## src/rtl/ddr_a2m_rd_err_resp.sv

```systemverilog
// Read error responder: absorbs AR requests flagged as unsupported and returns
// ARLEN+1 SLVERR beats locally. Optional accept counter: DDR_A2M_RERR_CNT_EN.
//
// state  | meaning
// S_IDLE | ready for a flagged request, no R beat presented
// S_RESP | presenting SLVERR beats until the RLAST handshake
module ddr_a2m_rd_err_resp #(
    parameter int P_ID_W   = 8,
    parameter int P_DATA_W = 128
) (
    input  logic                aclk_i,
    input  logic                aresetn_i,
    input  logic                err_valid_i,
    output logic                err_ready_o,
    input  logic [P_ID_W-1:0]   err_id_i,
    input  logic [7:0]          err_len_i,
    output logic                rvalid_o,
    input  logic                rready_i,
    output logic [P_ID_W-1:0]   rid_o,
    output logic [P_DATA_W-1:0] rdata_o,
    output logic [1:0]          rresp_o,
    output logic                rlast_o,
    output logic                err_busy_o
`ifdef DDR_A2M_RERR_CNT_EN
    ,
    output logic [15:0]         err_cnt_o
`endif
);

    typedef enum logic {
        S_IDLE = 1'b0,
        S_RESP = 1'b1
    } state_t;

    state_t              state_q;
    logic [7:0]          rem_q;
    logic [P_ID_W-1:0]   id_q;
    logic                rlast_q;

    always_ff @(posedge aclk_i or negedge aresetn_i) begin
        if (!aresetn_i) begin
            state_q <= S_IDLE;
            rem_q   <= '0;
            id_q    <= '0;
            rlast_q <= 1'b0;
        end else begin
            case (state_q)
                S_IDLE: begin
                    if (err_valid_i) begin
                        state_q <= S_RESP;
                        rem_q   <= err_len_i;
                        id_q    <= err_id_i;
                        rlast_q <= (err_len_i == 8'd0);
                    end
                end
                S_RESP: begin
                    if (rready_i) begin
                        if (rem_q == 8'd0) begin
                            state_q <= S_IDLE;
                            rlast_q <= 1'b0;
                        end else begin
                            rem_q   <= rem_q - 8'd1;
                            // RLAST is pre-computed so it is a flop output
                            rlast_q <= (rem_q == 8'd1);
                        end
                    end
                end
                default: state_q <= S_IDLE;
            endcase
        end
    end

    assign err_ready_o = (state_q == S_IDLE);
    assign rvalid_o    = (state_q == S_RESP);
    assign err_busy_o  = (state_q == S_RESP);
    assign rid_o       = id_q;
    assign rdata_o     = '0;
    assign rresp_o     = (state_q == S_RESP) ? 2'b10 : 2'b00;
    assign rlast_o     = rlast_q;

`ifdef DDR_A2M_RERR_CNT_EN
    logic [15:0] err_cnt_q;

    always_ff @(posedge aclk_i or negedge aresetn_i) begin
        if (!aresetn_i) begin
            err_cnt_q <= '0;
        end else if (err_valid_i && (state_q == S_IDLE) && (err_cnt_q != 16'hFFFF)) begin
            err_cnt_q <= err_cnt_q + 16'd1;
        end
    end

    assign err_cnt_o = err_cnt_q;
`endif

endmodule

```

## config.mk

```make
export PLATFORM = asap7
export DESIGN_NAME = ddr_a2m_rd_err_resp
export DESIGN_NICKNAME = d
export VERILOG_FILES = /design/src/rtl/ddr_a2m_rd_err_resp.sv
export SDC_FILE = /design/constraint.sdc
export NUM_CORES = 1
export LEC_CHECK = 0
export ABC_AREA = 1
export BUFFER_PORTS_ARGS = -buffer_cell BUFx3_ASAP7_75t_R
export CAP_MARGIN = 20
export CELL_PAD_IN_SITES_DETAIL_PLACEMENT = 1
export CELL_PAD_IN_SITES_GLOBAL_PLACEMENT = 1
export CORE_UTILIZATION = 30
export CORNER = BC
export DETAILED_ROUTE_END_ITERATION = 6
export GPL_ROUTABILITY_DRIVEN = 0
export PLACE_DENSITY_LB_ADDON = 0.1
export SYNTH_ARGS = -nofsm -noshare
export SYNTH_HDL_FRONTEND = slang
export SYNTH_SLANG_ARGS = --single-unit
```

## constraint.sdc

```tcl
# times in ps, capacitances in fF
create_clock -name aclk_i -period 460 [get_ports aclk_i]
set_input_delay 0 -clock aclk_i [delete_from_list [all_inputs] [get_ports aclk_i]]
set_output_delay 0 -clock aclk_i [all_outputs]
set_load 1 [all_outputs]
```

After elaboration in Yosys (flattened, before gate mapping)
Cells that the tools add are included.
{"block": "totals", "regBits": 18, "in_bits": 20, "output_inout_bits": 142, "word_cells": 28}
{"block": "classes", "add_sub_neg": 1, "n_eq_ne": 4, "muxes": 13, "bitwise": 1, "reduce_logical": 5}
{"operator": "8-bit 2-to-1 mux", "count": 3}
{"operator": "8-bit zero test", "count": 2}
{"operator": "8-bit case mux with 2 select lines", "count": 1}
{"operator": "8-bit by 1-bit equality test with 1-bit output, second input constant", "count": 1}
{"operator": "8-bit by 1-bit subtractor with 8-bit output, second input constant", "count": 1}
{"operator": "1-bit 2-to-1 mux", "count": 6}
{"operator": "2-bit inequality test, second input constant", "count": 3}
{"operator": "1-bit case mux with 2 select lines", "count": 2}
{"operator": "2-bit AND reduction", "count": 2}
{"operator": "3-bit AND reduction", "count": 1}
{"operator": "2-bit 2-to-1 mux", "count": 1}
{"operator": "1-bit NOT", "count": 1}

Logic depth before layout (Yosys ltp)
Gate-level depths: netlist of run 1.
{"block": "depth", "word_depth": 4, "mapped_depth": 7, "ltp_nobuf": 7}

Worst setup path before layout of run 1
No wires, ideal clock.
{"block": "synth_timing", "kind": "reg2reg", "start": "reg rem_q[0]", "end": "reg rem_q[2]", "t_arrival_ps": 172.0, "slack_ps": 273.3, "stages_incl_launch_ff": 8, "path_cell_list": "DFFASRHQNx1 > NAND2x2 > NOR2x2 > NAND2x2 > OAI21x1 > BUFx6f > NAND2x1 > OA21x2"}
{"block": "synth_between", "elab_chain_cells": 4}
{"item": "from (decl)", "line_no": "36", "rtl": "logic [7:0] rem_q;"}
{"item": "from (signal assigned)", "line_no": "51", "rtl": "rem_q <= err_len_i;"}
{"item": "from (signal assigned)", "line_no": "62", "rtl": "rem_q <= rem_q - 8'd1;"}
{"item": "8-bit by 1-bit subtractor with 8-bit output", "line_no": "62"}
{"item": "8-bit 2-to-1 mux", "line_no": "58", "rtl": "if (rem_q == 8'd0) begin"}
{"item": "8-bit 2-to-1 mux", "line_no": "57", "rtl": "if (rready_i) begin"}
{"item": "8-bit case mux with 2 select lines", "line_no": "47", "rtl": "case (state_q)"}
Several ways; a longest one is shown, not always the timed one. The select of a mux whose other input is x is not followed.
A chain may end at the register's enable or synchronous reset.

Final worst setup path of run 1
{"block": "layout_timing", "start": "reg state_q (netlist: err_busy_o)", "end": "reg rem_q[7]"}
{"block": "layout_between", "elab_chain_cells": 3}
{"item": "from (decl)", "line_no": "35", "rtl": "state_t state_q;"}
{"item": "from (signal assigned)", "line_no": "42", "rtl": "state_q <= S_IDLE;"}
{"item": "from (signal assigned)", "line_no": "50", "rtl": "state_q <= S_RESP;"}
{"item": "from (signal assigned)", "line_no": "59", "rtl": "state_q <= S_IDLE;"}
{"item": "1-bit NOT (no line)"}
{"item": "2-bit inequality test (no line)"}
{"item": "3-bit AND reduction (no line)"}
Several ways; a longest one is shown, not always the timed one.

==> out/qor.yml, run 1 <==
status: "complete, no violations"
drtAntennaViolNets: 0
overflow: 0
peakVddDrop_uv: 2090
core_sq_um: 84.8
rsz0062_at_grt: "false"
vias_per_cell: 4.37
critPathLaunch: "err_busy_o"
ys_types: 27
start_util_pct: 30.7
intPower_mw: 0.247
avgSynthCellArea_sq_um: 0.102
max-clock-path-buffers: 2
synthToLayoutAreaGrowth_pct: 17.6
cts.sinks: 18
maxSlewViolCount: 0
crit_required_ps: 482
cp-start-kind: "register"
path_clk_slew_ps: 26
rrSetupSlack_ps: 210
worst_slew_pin_slew_ps: 100
cellLeakagePower_nw: 13.0
diodes: 0
p_sw_mw: 0.166
drt-initial-drc-count: 9
die_area_sq_um: 128
track_usage_pct: 5.14
timing.rr.start: "err_busy_o"
drive_gt1_share_pct: 29.3
hold_violations: 0
post-route-util_pct: 36.1
wire_per_inst_um: 1.42
yosysWarnings: 1
drv_cap: 0
slew_headroom_pct: 68.7
num_vias: 1789
synthCells: 254
path_buf_inv: 1
crit_arrival_ps: 272
syn_area_sq_um: 26.0
hold_path_depth: 5
end_kind: "register"
timing.critical_path.cells: "AND2x2, AO21x1, OAI21x1, INVx1, OAI21x1, NAND2x1"
powerDensity_nw_per_um2: 13500
cts_setup_buffers: 0
clk_latency_ps: 34
die_w_um: 11.3
finClkSkew_ps: 2.39
grt_pass1_vias: 1859
finalCritPeriodShare_pct: 54.3
cts_buffers: 3
ctsResizeCount: 0
ios: 162
synth-seq-area-share_pct: 26.3
final-setup-viol-count: 0
criticalPathCategory: "reg -> reg"
grt_pass1_wl_um: 836
layout.nets: 362
crit_cells: 6
cts_htree_levels: 1
path_max_fanout: 17
power_frac_clock_pct: 9.5
cp_slowest_cell: "DFFASRHQNx1"
min-delay-start: "rready_i"
finalWirelength_um: 581
critPathMaxStageDelay_ps: 81
totalNegativeSetupSlack_ps: 0
cts_hold_buf: 40
seqPwrFrac_pct: 33.5
hp-class: "in -> reg"
hpwl_um: 479
p_comb_share_pct: 57.0
firstDrtPassIters: 4
io_buffers: 32
ff2ff_path_depth: 6
netSwitchingFraction_pct: 40.2
fp-row-count: 34
path_delay_family: "flip-flops"
die_h_um: 11.3
cpMostUsedCell: "OAI21x1"
drcViolationCount: 0
grt_start_max_net_pins: 19
ys_seq_elements: 18
cts_tree: "done"
finalCriticalPeriod_ps: 250
max_freq_mhz: 4000
clock-root-buffer: "BUFx2"
-- logic make-up after synthesis --
logic type | share of synthesized area [%]
compound gates | 13.1
xor+xnor | 1.85
buf+inv | 41.0
flops | 26.3
other cells | 0.337
simple gates | 17.4
-- cell usage in the layout, fill, tap and decap left out, types with 2 or more instances in the layout --
cell type / netlist / layout
AND2x2: 8 / 8
AO21x1: 13 / 13
AOI21x1: 3 / 3
BUFx2: 132 / 43
BUFx3: 1 / 32
DFFASRHQNx1: 18 / 18
INVx1: 17 / 17
NAND2x1: 16 / 16
NAND2x2: 3 / 3
NOR2x1: 11 / 11
NOR3x1: 2 / 2
OA21x2: 7 / 7
OAI21x1: 8 / 8
TIEHIx1: 1 / 18
TIELOx1: 1 / 129
XOR2x2: 2 / 2
-- stage by stage --
step / setup WS [ps] / power, mW / cells / instance area (sq um) / hold slack (ps)
finish: 210 / 0.412 / 409 / 30.6 / 1.06
CTS: 207 / 0.416 / 409 / 30.6 / 0.130
detailed placement: 210 / 0.355 / 365 / 27.3 / 3.39
global route: 198 / 0.431 / 409 / 30.6 / 0.581
floorplan: 273 / 0.331 / 399 / 32.3 / -16.9
global placement: 214 / 0.355 / 365 / 27.3 / 3.48
-- area by class of cell --
class                   count  area (sq um)
inverters                  18         0.802
clock buffers               4         0.394
tie cells                 147          6.43
repair buffers             72          5.72
well taps                  68          1.98
multi-input cells          82          8.41
flip-flops and latches     18          6.82
fillers                   633          54.2
-- power by group through the flow --
stage          Combinational, mW  Sequential, mW  Clock [mW]
2_1_floorplan              0.200           0.132           0
3_3_place_gp               0.213           0.141           0
3_5_place_dp               0.214           0.141           0
4_1_cts                    0.236           0.139      0.0409
5_1_grt                    0.248           0.141      0.0417
6_report                   0.235           0.138      0.0393
-- cells in the mapped netlist (all sizes together) --
| cell type | count | share of area (%) |
|---|---|---|
| NOR2 | 12 | 4.3 |
| AND3 | 1 | 0.34 |
| NAND3 | 1 | 0.62 |
| OAI21 | 8 | 3.6 |
| AO22 | 1 | 0.51 |
| NOR3 | 2 | 1.2 |
| AO21 | 13 | 4.4 |
| OR3 | 1 | 0.34 |
| OR4 | 1 | 0.39 |
| XNOR2 | 1 | 0.62 |
| TIEHI | 1 | 0.17 |
| NAND2 | 19 | 7.1 |
| TIELO | 1 | 0.17 |
| OA21 | 7 | 2.7 |
| AND2 | 8 | 2.7 |
| BUF | 134 | 38 |
| OAI22 | 1 | 0.56 |
| AOI21 | 3 | 1.3 |
| INV | 18 | 3.1 |
| DFFASRHQN | 18 | 26 |
| XOR2 | 2 | 1.2 |
| OR2 | 1 | 0.45 |
-- final timing paths --
kind / end
setup reg to reg: rem_q[7]
min in group asynchronous: rid_o[4]
setup / recovery: rem_q[7]
hold reg to reg: rlast_o
hold / removal: rem_q[7]
max in group asynchronous: rem_q[4]
-- worst min-delay path: cells and delay by family --
kind,cells,cell delay [ps]
AOI/OAI and AO/OA,1,15
and+or+nand+nor,2,15
buffers and inverters,2,19
-- flip-flops by register name (all words and copies together) (netlist names) --
register,count
rlast_o,1
err_busy_o,1
rid_o,8
rem_q,8
-- routing by layer --
| layer | vias up | part of all wire (%) | GRT usage, % | wire length, um |
|---|---|---|---|---|
| M1 | 676 | - | - | - |
| M2 | 842 | 32 | 9.57 | 184 |
| M3 | 177 | 40 | 9.00 | 232 |
| M4 | 94 | 15 | 3.79 | 85 |
| M5 | 0 | 14 | 3.36 | 79 |
| M6 | 0 | 0 | 0 | 0 |
| M7 | - | 0 | 0 | 0 |
(Power assumes the default switching activity.)
==> run 2, diff against run 1 <==
--- a/config.mk
+++ b/config.mk
@@ -10,7 +10,7 @@
 export CAP_MARGIN = 20
 export CELL_PAD_IN_SITES_DETAIL_PLACEMENT = 1
 export CELL_PAD_IN_SITES_GLOBAL_PLACEMENT = 1
-export CORE_UTILIZATION = 30
+export CORE_UTILIZATION = 25
 export CORNER = BC
 export DETAILED_ROUTE_END_ITERATION = 6
 export GPL_ROUTABILITY_DRIVEN = 0
==> constraint.sdc (replaced) <==
# times in ps, capacitances in fF
create_clock -name aclk_i -period 220 [get_ports aclk_i]
set_input_delay 0 -clock aclk_i [delete_from_list [all_inputs] [get_ports aclk_i]]
set_output_delay 0 -clock aclk_i [all_outputs]
set_load 1 [all_outputs]
==> run 2 against run 1 <==
Sequential share of layout area shrank 0.65 points. Design area grew 3.0%. Via count up 2.1%. Hold slack gained 0.19 ps.
==> out/qor.yml, run 2 (same netlist as run 1, synthesis figures left out) <==
rsz0062_at_grt: "false"
mostFrequentLayoutCells: "TIELOx1, BUFx2, BUFx3"
vias_per_cell: 4.32
wl_m2_um: 221
powerDensity_nw_per_um2: 28400
clock-root-buffer: "BUFx2"
finalNonFillerCells: 423
seqCellArea_sq_um: 6.82
cts_tree: "done"
critPathMaxStageDelay_ps: 62
fin_area_sq_um: 31.5
path_max_fanout: 8
cts_buffers: 3
slew_headroom_pct: 81.0
diodes: 0
cpMostUsedCell: "NAND2x2"
cp_slowest_cell: "DFFASRHQNx1"
cp-start-kind: "register"
drive_gt1_share_pct: 30.9
end_kind: "register"
grt_start_max_net_pins: 19
firstDrtPassIters: 2
place_inst: 378
overflow: 0
multiInputGateArea_sq_um: 8.41
max_freq_mhz: 4970
drt-initial-drc-count: 28
die_w_um: 12.2
track_usage_pct: 4.54
wl_m4_um: 82
ios: 162
peakVddDrop_uv: 6310
fillers: 695
cts.sinks: 18
num_vias: 1827
cellLeakagePower_nw: 13.7
drcViolationCount: 0
status: "complete, no violations"
synthToLayoutAreaGrowth_pct: 21.2
worst_slew_pin_slew_ps: 60.9
ctsResizeCount: 0
die_area_sq_um: 149
drv_cap: 0
crit_arrival_ps: 224
fp-row-count: 37
final_common_cell: "TIELOx1"
grt_pass1_wl_um: 878
dr_wl_m3_um: 227
timing.critical_path.cells: "NAND2x2, NOR2x2, NAND2x2, OAI21x1, BUFx6f, NAND2x1, OA21x2"
finalCriticalPeriod_ps: 201
post-route-util_pct: 31.0
path_buf_inv: 1
wire_per_inst_um: 1.40
totalNegativeSetupSlack_ps: 0
finClkSkew_ps: 2.69
maxSlewViolCount: 0
grt_pass1_vias: 1908
start_util_pct: 25.6
cts_htree_levels: 1
hpwl_um: 496
clk_latency_ps: 35
die_h_um: 12.2
layout.nets: 370
finalCritPeriodShare_pct: 91.4
io_buffers: 32
hp-class: "in -> reg"
hold_violations: 0
drtAntennaViolNets: 0
path_clk_slew_ps: 26
finalWirelength_um: 591
criticalPathCategory: "reg -> reg"
top_layer: "M5"
max-clock-path-buffers: 2
path_delay_family: "flip-flops"
final-setup-viol-count: 0
placed_area_sq_um: 28.1
core_sq_um: 101
crit_required_ps: 243
[run 2: area by class of cell]
type                    instances  area share [%]
inverters                      18            2.55
repair buffers                 80            20.5
well taps                      74            6.86
clock buffers                   4            1.25
tie cells                     147            20.4
flip-flops and latches         18            21.7
multi-input cells              82            26.7
[run 2: path summary, 6_finish.rpt]
kind / startpoint / to / slack, ps / cells past startpoint
min: err_len_i[3] / rem_q[3] / 1 / 5
max: rem_q[2] / rem_q[4] / 19 / 7
max reg2reg: rem_q[2] / rem_q[4] / 19 / 7
min reg2reg: rlast_o / rlast_o / 50 / 2
max in group asynchronous: aresetn_i / rem_q[5] / 202 / 4
min in group asynchronous: aresetn_i / rid_o[5] / 2 / 4
[run 2: layer usage]
metal | track usage, % | vias up
M1 | - | 692
M2 | 9.57 | 863
M6 | 0 | 0
M5 | 2.38 | 0
M7 | 0 | -
M3 | 7.56 | 187
M4 | 3.18 | 85
[run 2: worst min-delay path: cells and delay by family]
family / cells / cell delay, ps
compound gates: 2 / 23
buf+inv: 3 / 27
[run 2: stage by stage]
stage	setup WS (ps)	hold WS [ps]	total power, mW
finish	19.0	1.25	0.894
global route	10.9	0.732	0.935
CTS	17.9	0.487	0.902
detailed placement	22.5	3.24	0.774
global placement	24.3	3.09	0.778
floorplan	33.3	-16.9	0.693
[run 2: power breakdown]
group | switching [mW] | internal [mW] | total, mW
sequential | 0.0579 | 0.205 | 0.263
combinational | 0.253 | 0.296 | 0.549
clock | 0.0432 | 0.0390 | 0.0822
total | 0.354 | 0.540 | 0.894
[run 2: what timing repair did]
action | in CTS | in global routing
setup buffers | 0 | 0
endpoints found under the hold margin | 35 | 0
hold buffers | 41 | 0
==> run 3, diff against run 2 <==
--- a/config.mk
+++ b/config.mk
@@ -10,6 +10,7 @@
 export CAP_MARGIN = 20
 export CELL_PAD_IN_SITES_DETAIL_PLACEMENT = 1
 export CELL_PAD_IN_SITES_GLOBAL_PLACEMENT = 1
+export CORE_ASPECT_RATIO = 1.2
 export CORE_UTILIZATION = 25
 export CORNER = BC
 export DETAILED_ROUTE_END_ITERATION = 6
==> run 3 against run 2 <==
Worst setup slack improved by 4.8 ps. Hold slack improved by 1.1 ps. Fmax rose by 2.4%. Core utilization rose by 0.20 points. Critical path depth did not move. Wire length rose by 2.7%. Die area rose by 0.12%. Combinational power rose by 2%. Count of clock-buffer cells in the layout fell by 1. First-iteration DRC count rose by 32%. Clock power fell by 13%. Sequential power barely moved.
==> out/qor.yml, run 3 (same netlist as run 1, synthesis figures left out) <==
cellLeakagePower_nw: 13.8
wire_per_inst_um: 1.40
crit_required_ps: 247
die_h_um: 13.2
holdPathEnd: "rem_q[0]"
final_common_cell: "TIELOx1"
cts.sinks: 18
min-delay-start: "err_len_i[0]"
crit_arrival_ps: 224
drcViolationCount: 0
grt_pass1_wl_um: 934
critPathLaunch: "rem_q[2]"
firstDrtPassIters: 2
finalWirelength_um: 607
start_util_pct: 25.4
drt-initial-drc-count: 37
rsz0062_at_grt: "false"
hpwl_um: 501
vias_per_cell: 4.20
cp_slowest_cell: "DFFASRHQNx1"
hold_ws_ps: 2.33
final-setup-viol-count: 0
ctsResizeCount: 0
rrSetupSlack_ps: 24
timing.rr.start: "rem_q[2]"
die_area_sq_um: 149
path_max_fanout: 11
hp-class: "in -> reg"
drv_cap: 0
synthToLayoutAreaGrowth_pct: 22.9
timing.critical_path.cells: "NAND2x2, NOR2x2, NAND2x2, OAI21x1, BUFx3, NAND2x1, OA21x2"
cp-start-kind: "register"
critPathMaxStageDelay_ps: 60
grt_start_max_net_pins: 19
clock-root-buffer: "BUFx4"
path_buf_inv: 1
mostFrequentLayoutCells: "TIELOx1, BUFx2, BUFx3"
status: "complete, no violations"
cpMostUsedCell: "NAND2x2"
slew_headroom_pct: 80.5
die_w_um: 11.3
drive_gt1_share_pct: 31.7
path_delay_family: "simple AND/OR/NAND/NOR gates"
hold_violations: 0
reg2reg_to: "rem_q[2]"
finalCriticalPeriod_ps: 196
cts_buffers: 3
hold_path_depth: 4
clk_latency_ps: 39
track_usage_pct: 4.85
overflow: 0
peakVddDrop_uv: 4300
end_kind: "register"
powerDensity_nw_per_um2: 28000
ff2ff_path_depth: 7
diodes: 0
worst_slew_pin_slew_ps: 62.4
finClkSkew_ps: 2.11
path_clk_slew_ps: 16
max-clock-path-buffers: 2
criticalPathCategory: "reg -> reg"
fp-row-count: 41
layout.nets: 375
max_freq_mhz: 5100
cts_tree: "done"
maxSlewViolCount: 0
grt_pass1_vias: 2009
core_sq_um: 102
ios: 162
drtAntennaViolNets: 0
totalNegativeSetupSlack_ps: 0
num_vias: 1829
io_buffers: 32
cts_htree_levels: 1
finalCritPeriodShare_pct: 89.2
-- run 3: cell count changes in the layout (fill, tap and decap cells not counted) --
cell	before	now
BUFx4	0	3
BUFx6f	1	0
BUFx3	38	39
BUFx2	44	46
BUFx8	1	0
-- run 3: through the flow --
step / cell area (sq um) / util, % / cells / total power [mW] / setup slack (ps)
finish: 31.9 / 31.2 / 435 / 0.894 / 23.7
global route: 31.9 / 31.2 / 435 / 0.940 / 15.2
CTS: 31.9 / 31.2 / 435 / 0.903 / 23.4
detailed placement: 28.3 / 27.7 / 386 / 0.771 / 24.7
global placement: 28.3 / 27.7 / 386 / 0.772 / 28.1
floorplan: 32.3 / - / 399 / 0.693 / 33.3
-- run 3: timing repair --
item,in CTS,in global routing
setup buffers,0,0
endpoints found under the hold margin,36,0
hold buffers,46,0
-- run 3: final cells by class --
| cell class | instances | area, sq um |
|---|---|---|
| inverters | 18 | 0.802 |
| repair buffers | 85 | 6.77 |
| multi-input cells | 82 | 8.41 |
| tie cells | 147 | 6.43 |
| clock buffers | 3 | 0.306 |
| flip-flops and latches | 18 | 6.82 |
| well taps | 82 | 2.39 |
| fillers | 725 | 70.3 |
-- run 3: worst register-to-register path: stages, from the launching register on --
cell	delay [ps]
DFFASRHQNx1	60
NAND2x2	20
NOR2x2	18
NAND2x2	17
OAI21x1	15
BUFx3	26
NAND2x1	14
OA21x2	17
-- run 3: how the worst max path moves through the flow --
stage                    end  slack, ps  cells past startpoint
global route        rem_q[2]         15                      7
detailed placement  rem_q[2]         25                      7
floorplan           rem_q[2]         33                      7
finish              rem_q[2]         24                      7
CTS                 rem_q[2]         23                      7
global placement    rem_q[2]         28                      7
-- run 3: layer usage --
metal / up-vias / wire [um] / track usage [%]
M1: 701 / - / -
M2: 864 / 192 / 8.41
M3: 180 / 268 / 9.85
M4: 84 / 96 / 3.44
M5: 0 / 50 / 2.21
M6: 0 / 0 / 0
M7: - / 0 / 0
-- run 3: power by group --
part	total [mW]	switching (mW)	internal, mW
Combinational	0.560	0.257	0.303
Sequential	0.263	0.0572	0.206
Clock	0.0713	0.0384	0.0329
Total	0.894	0.352	0.542
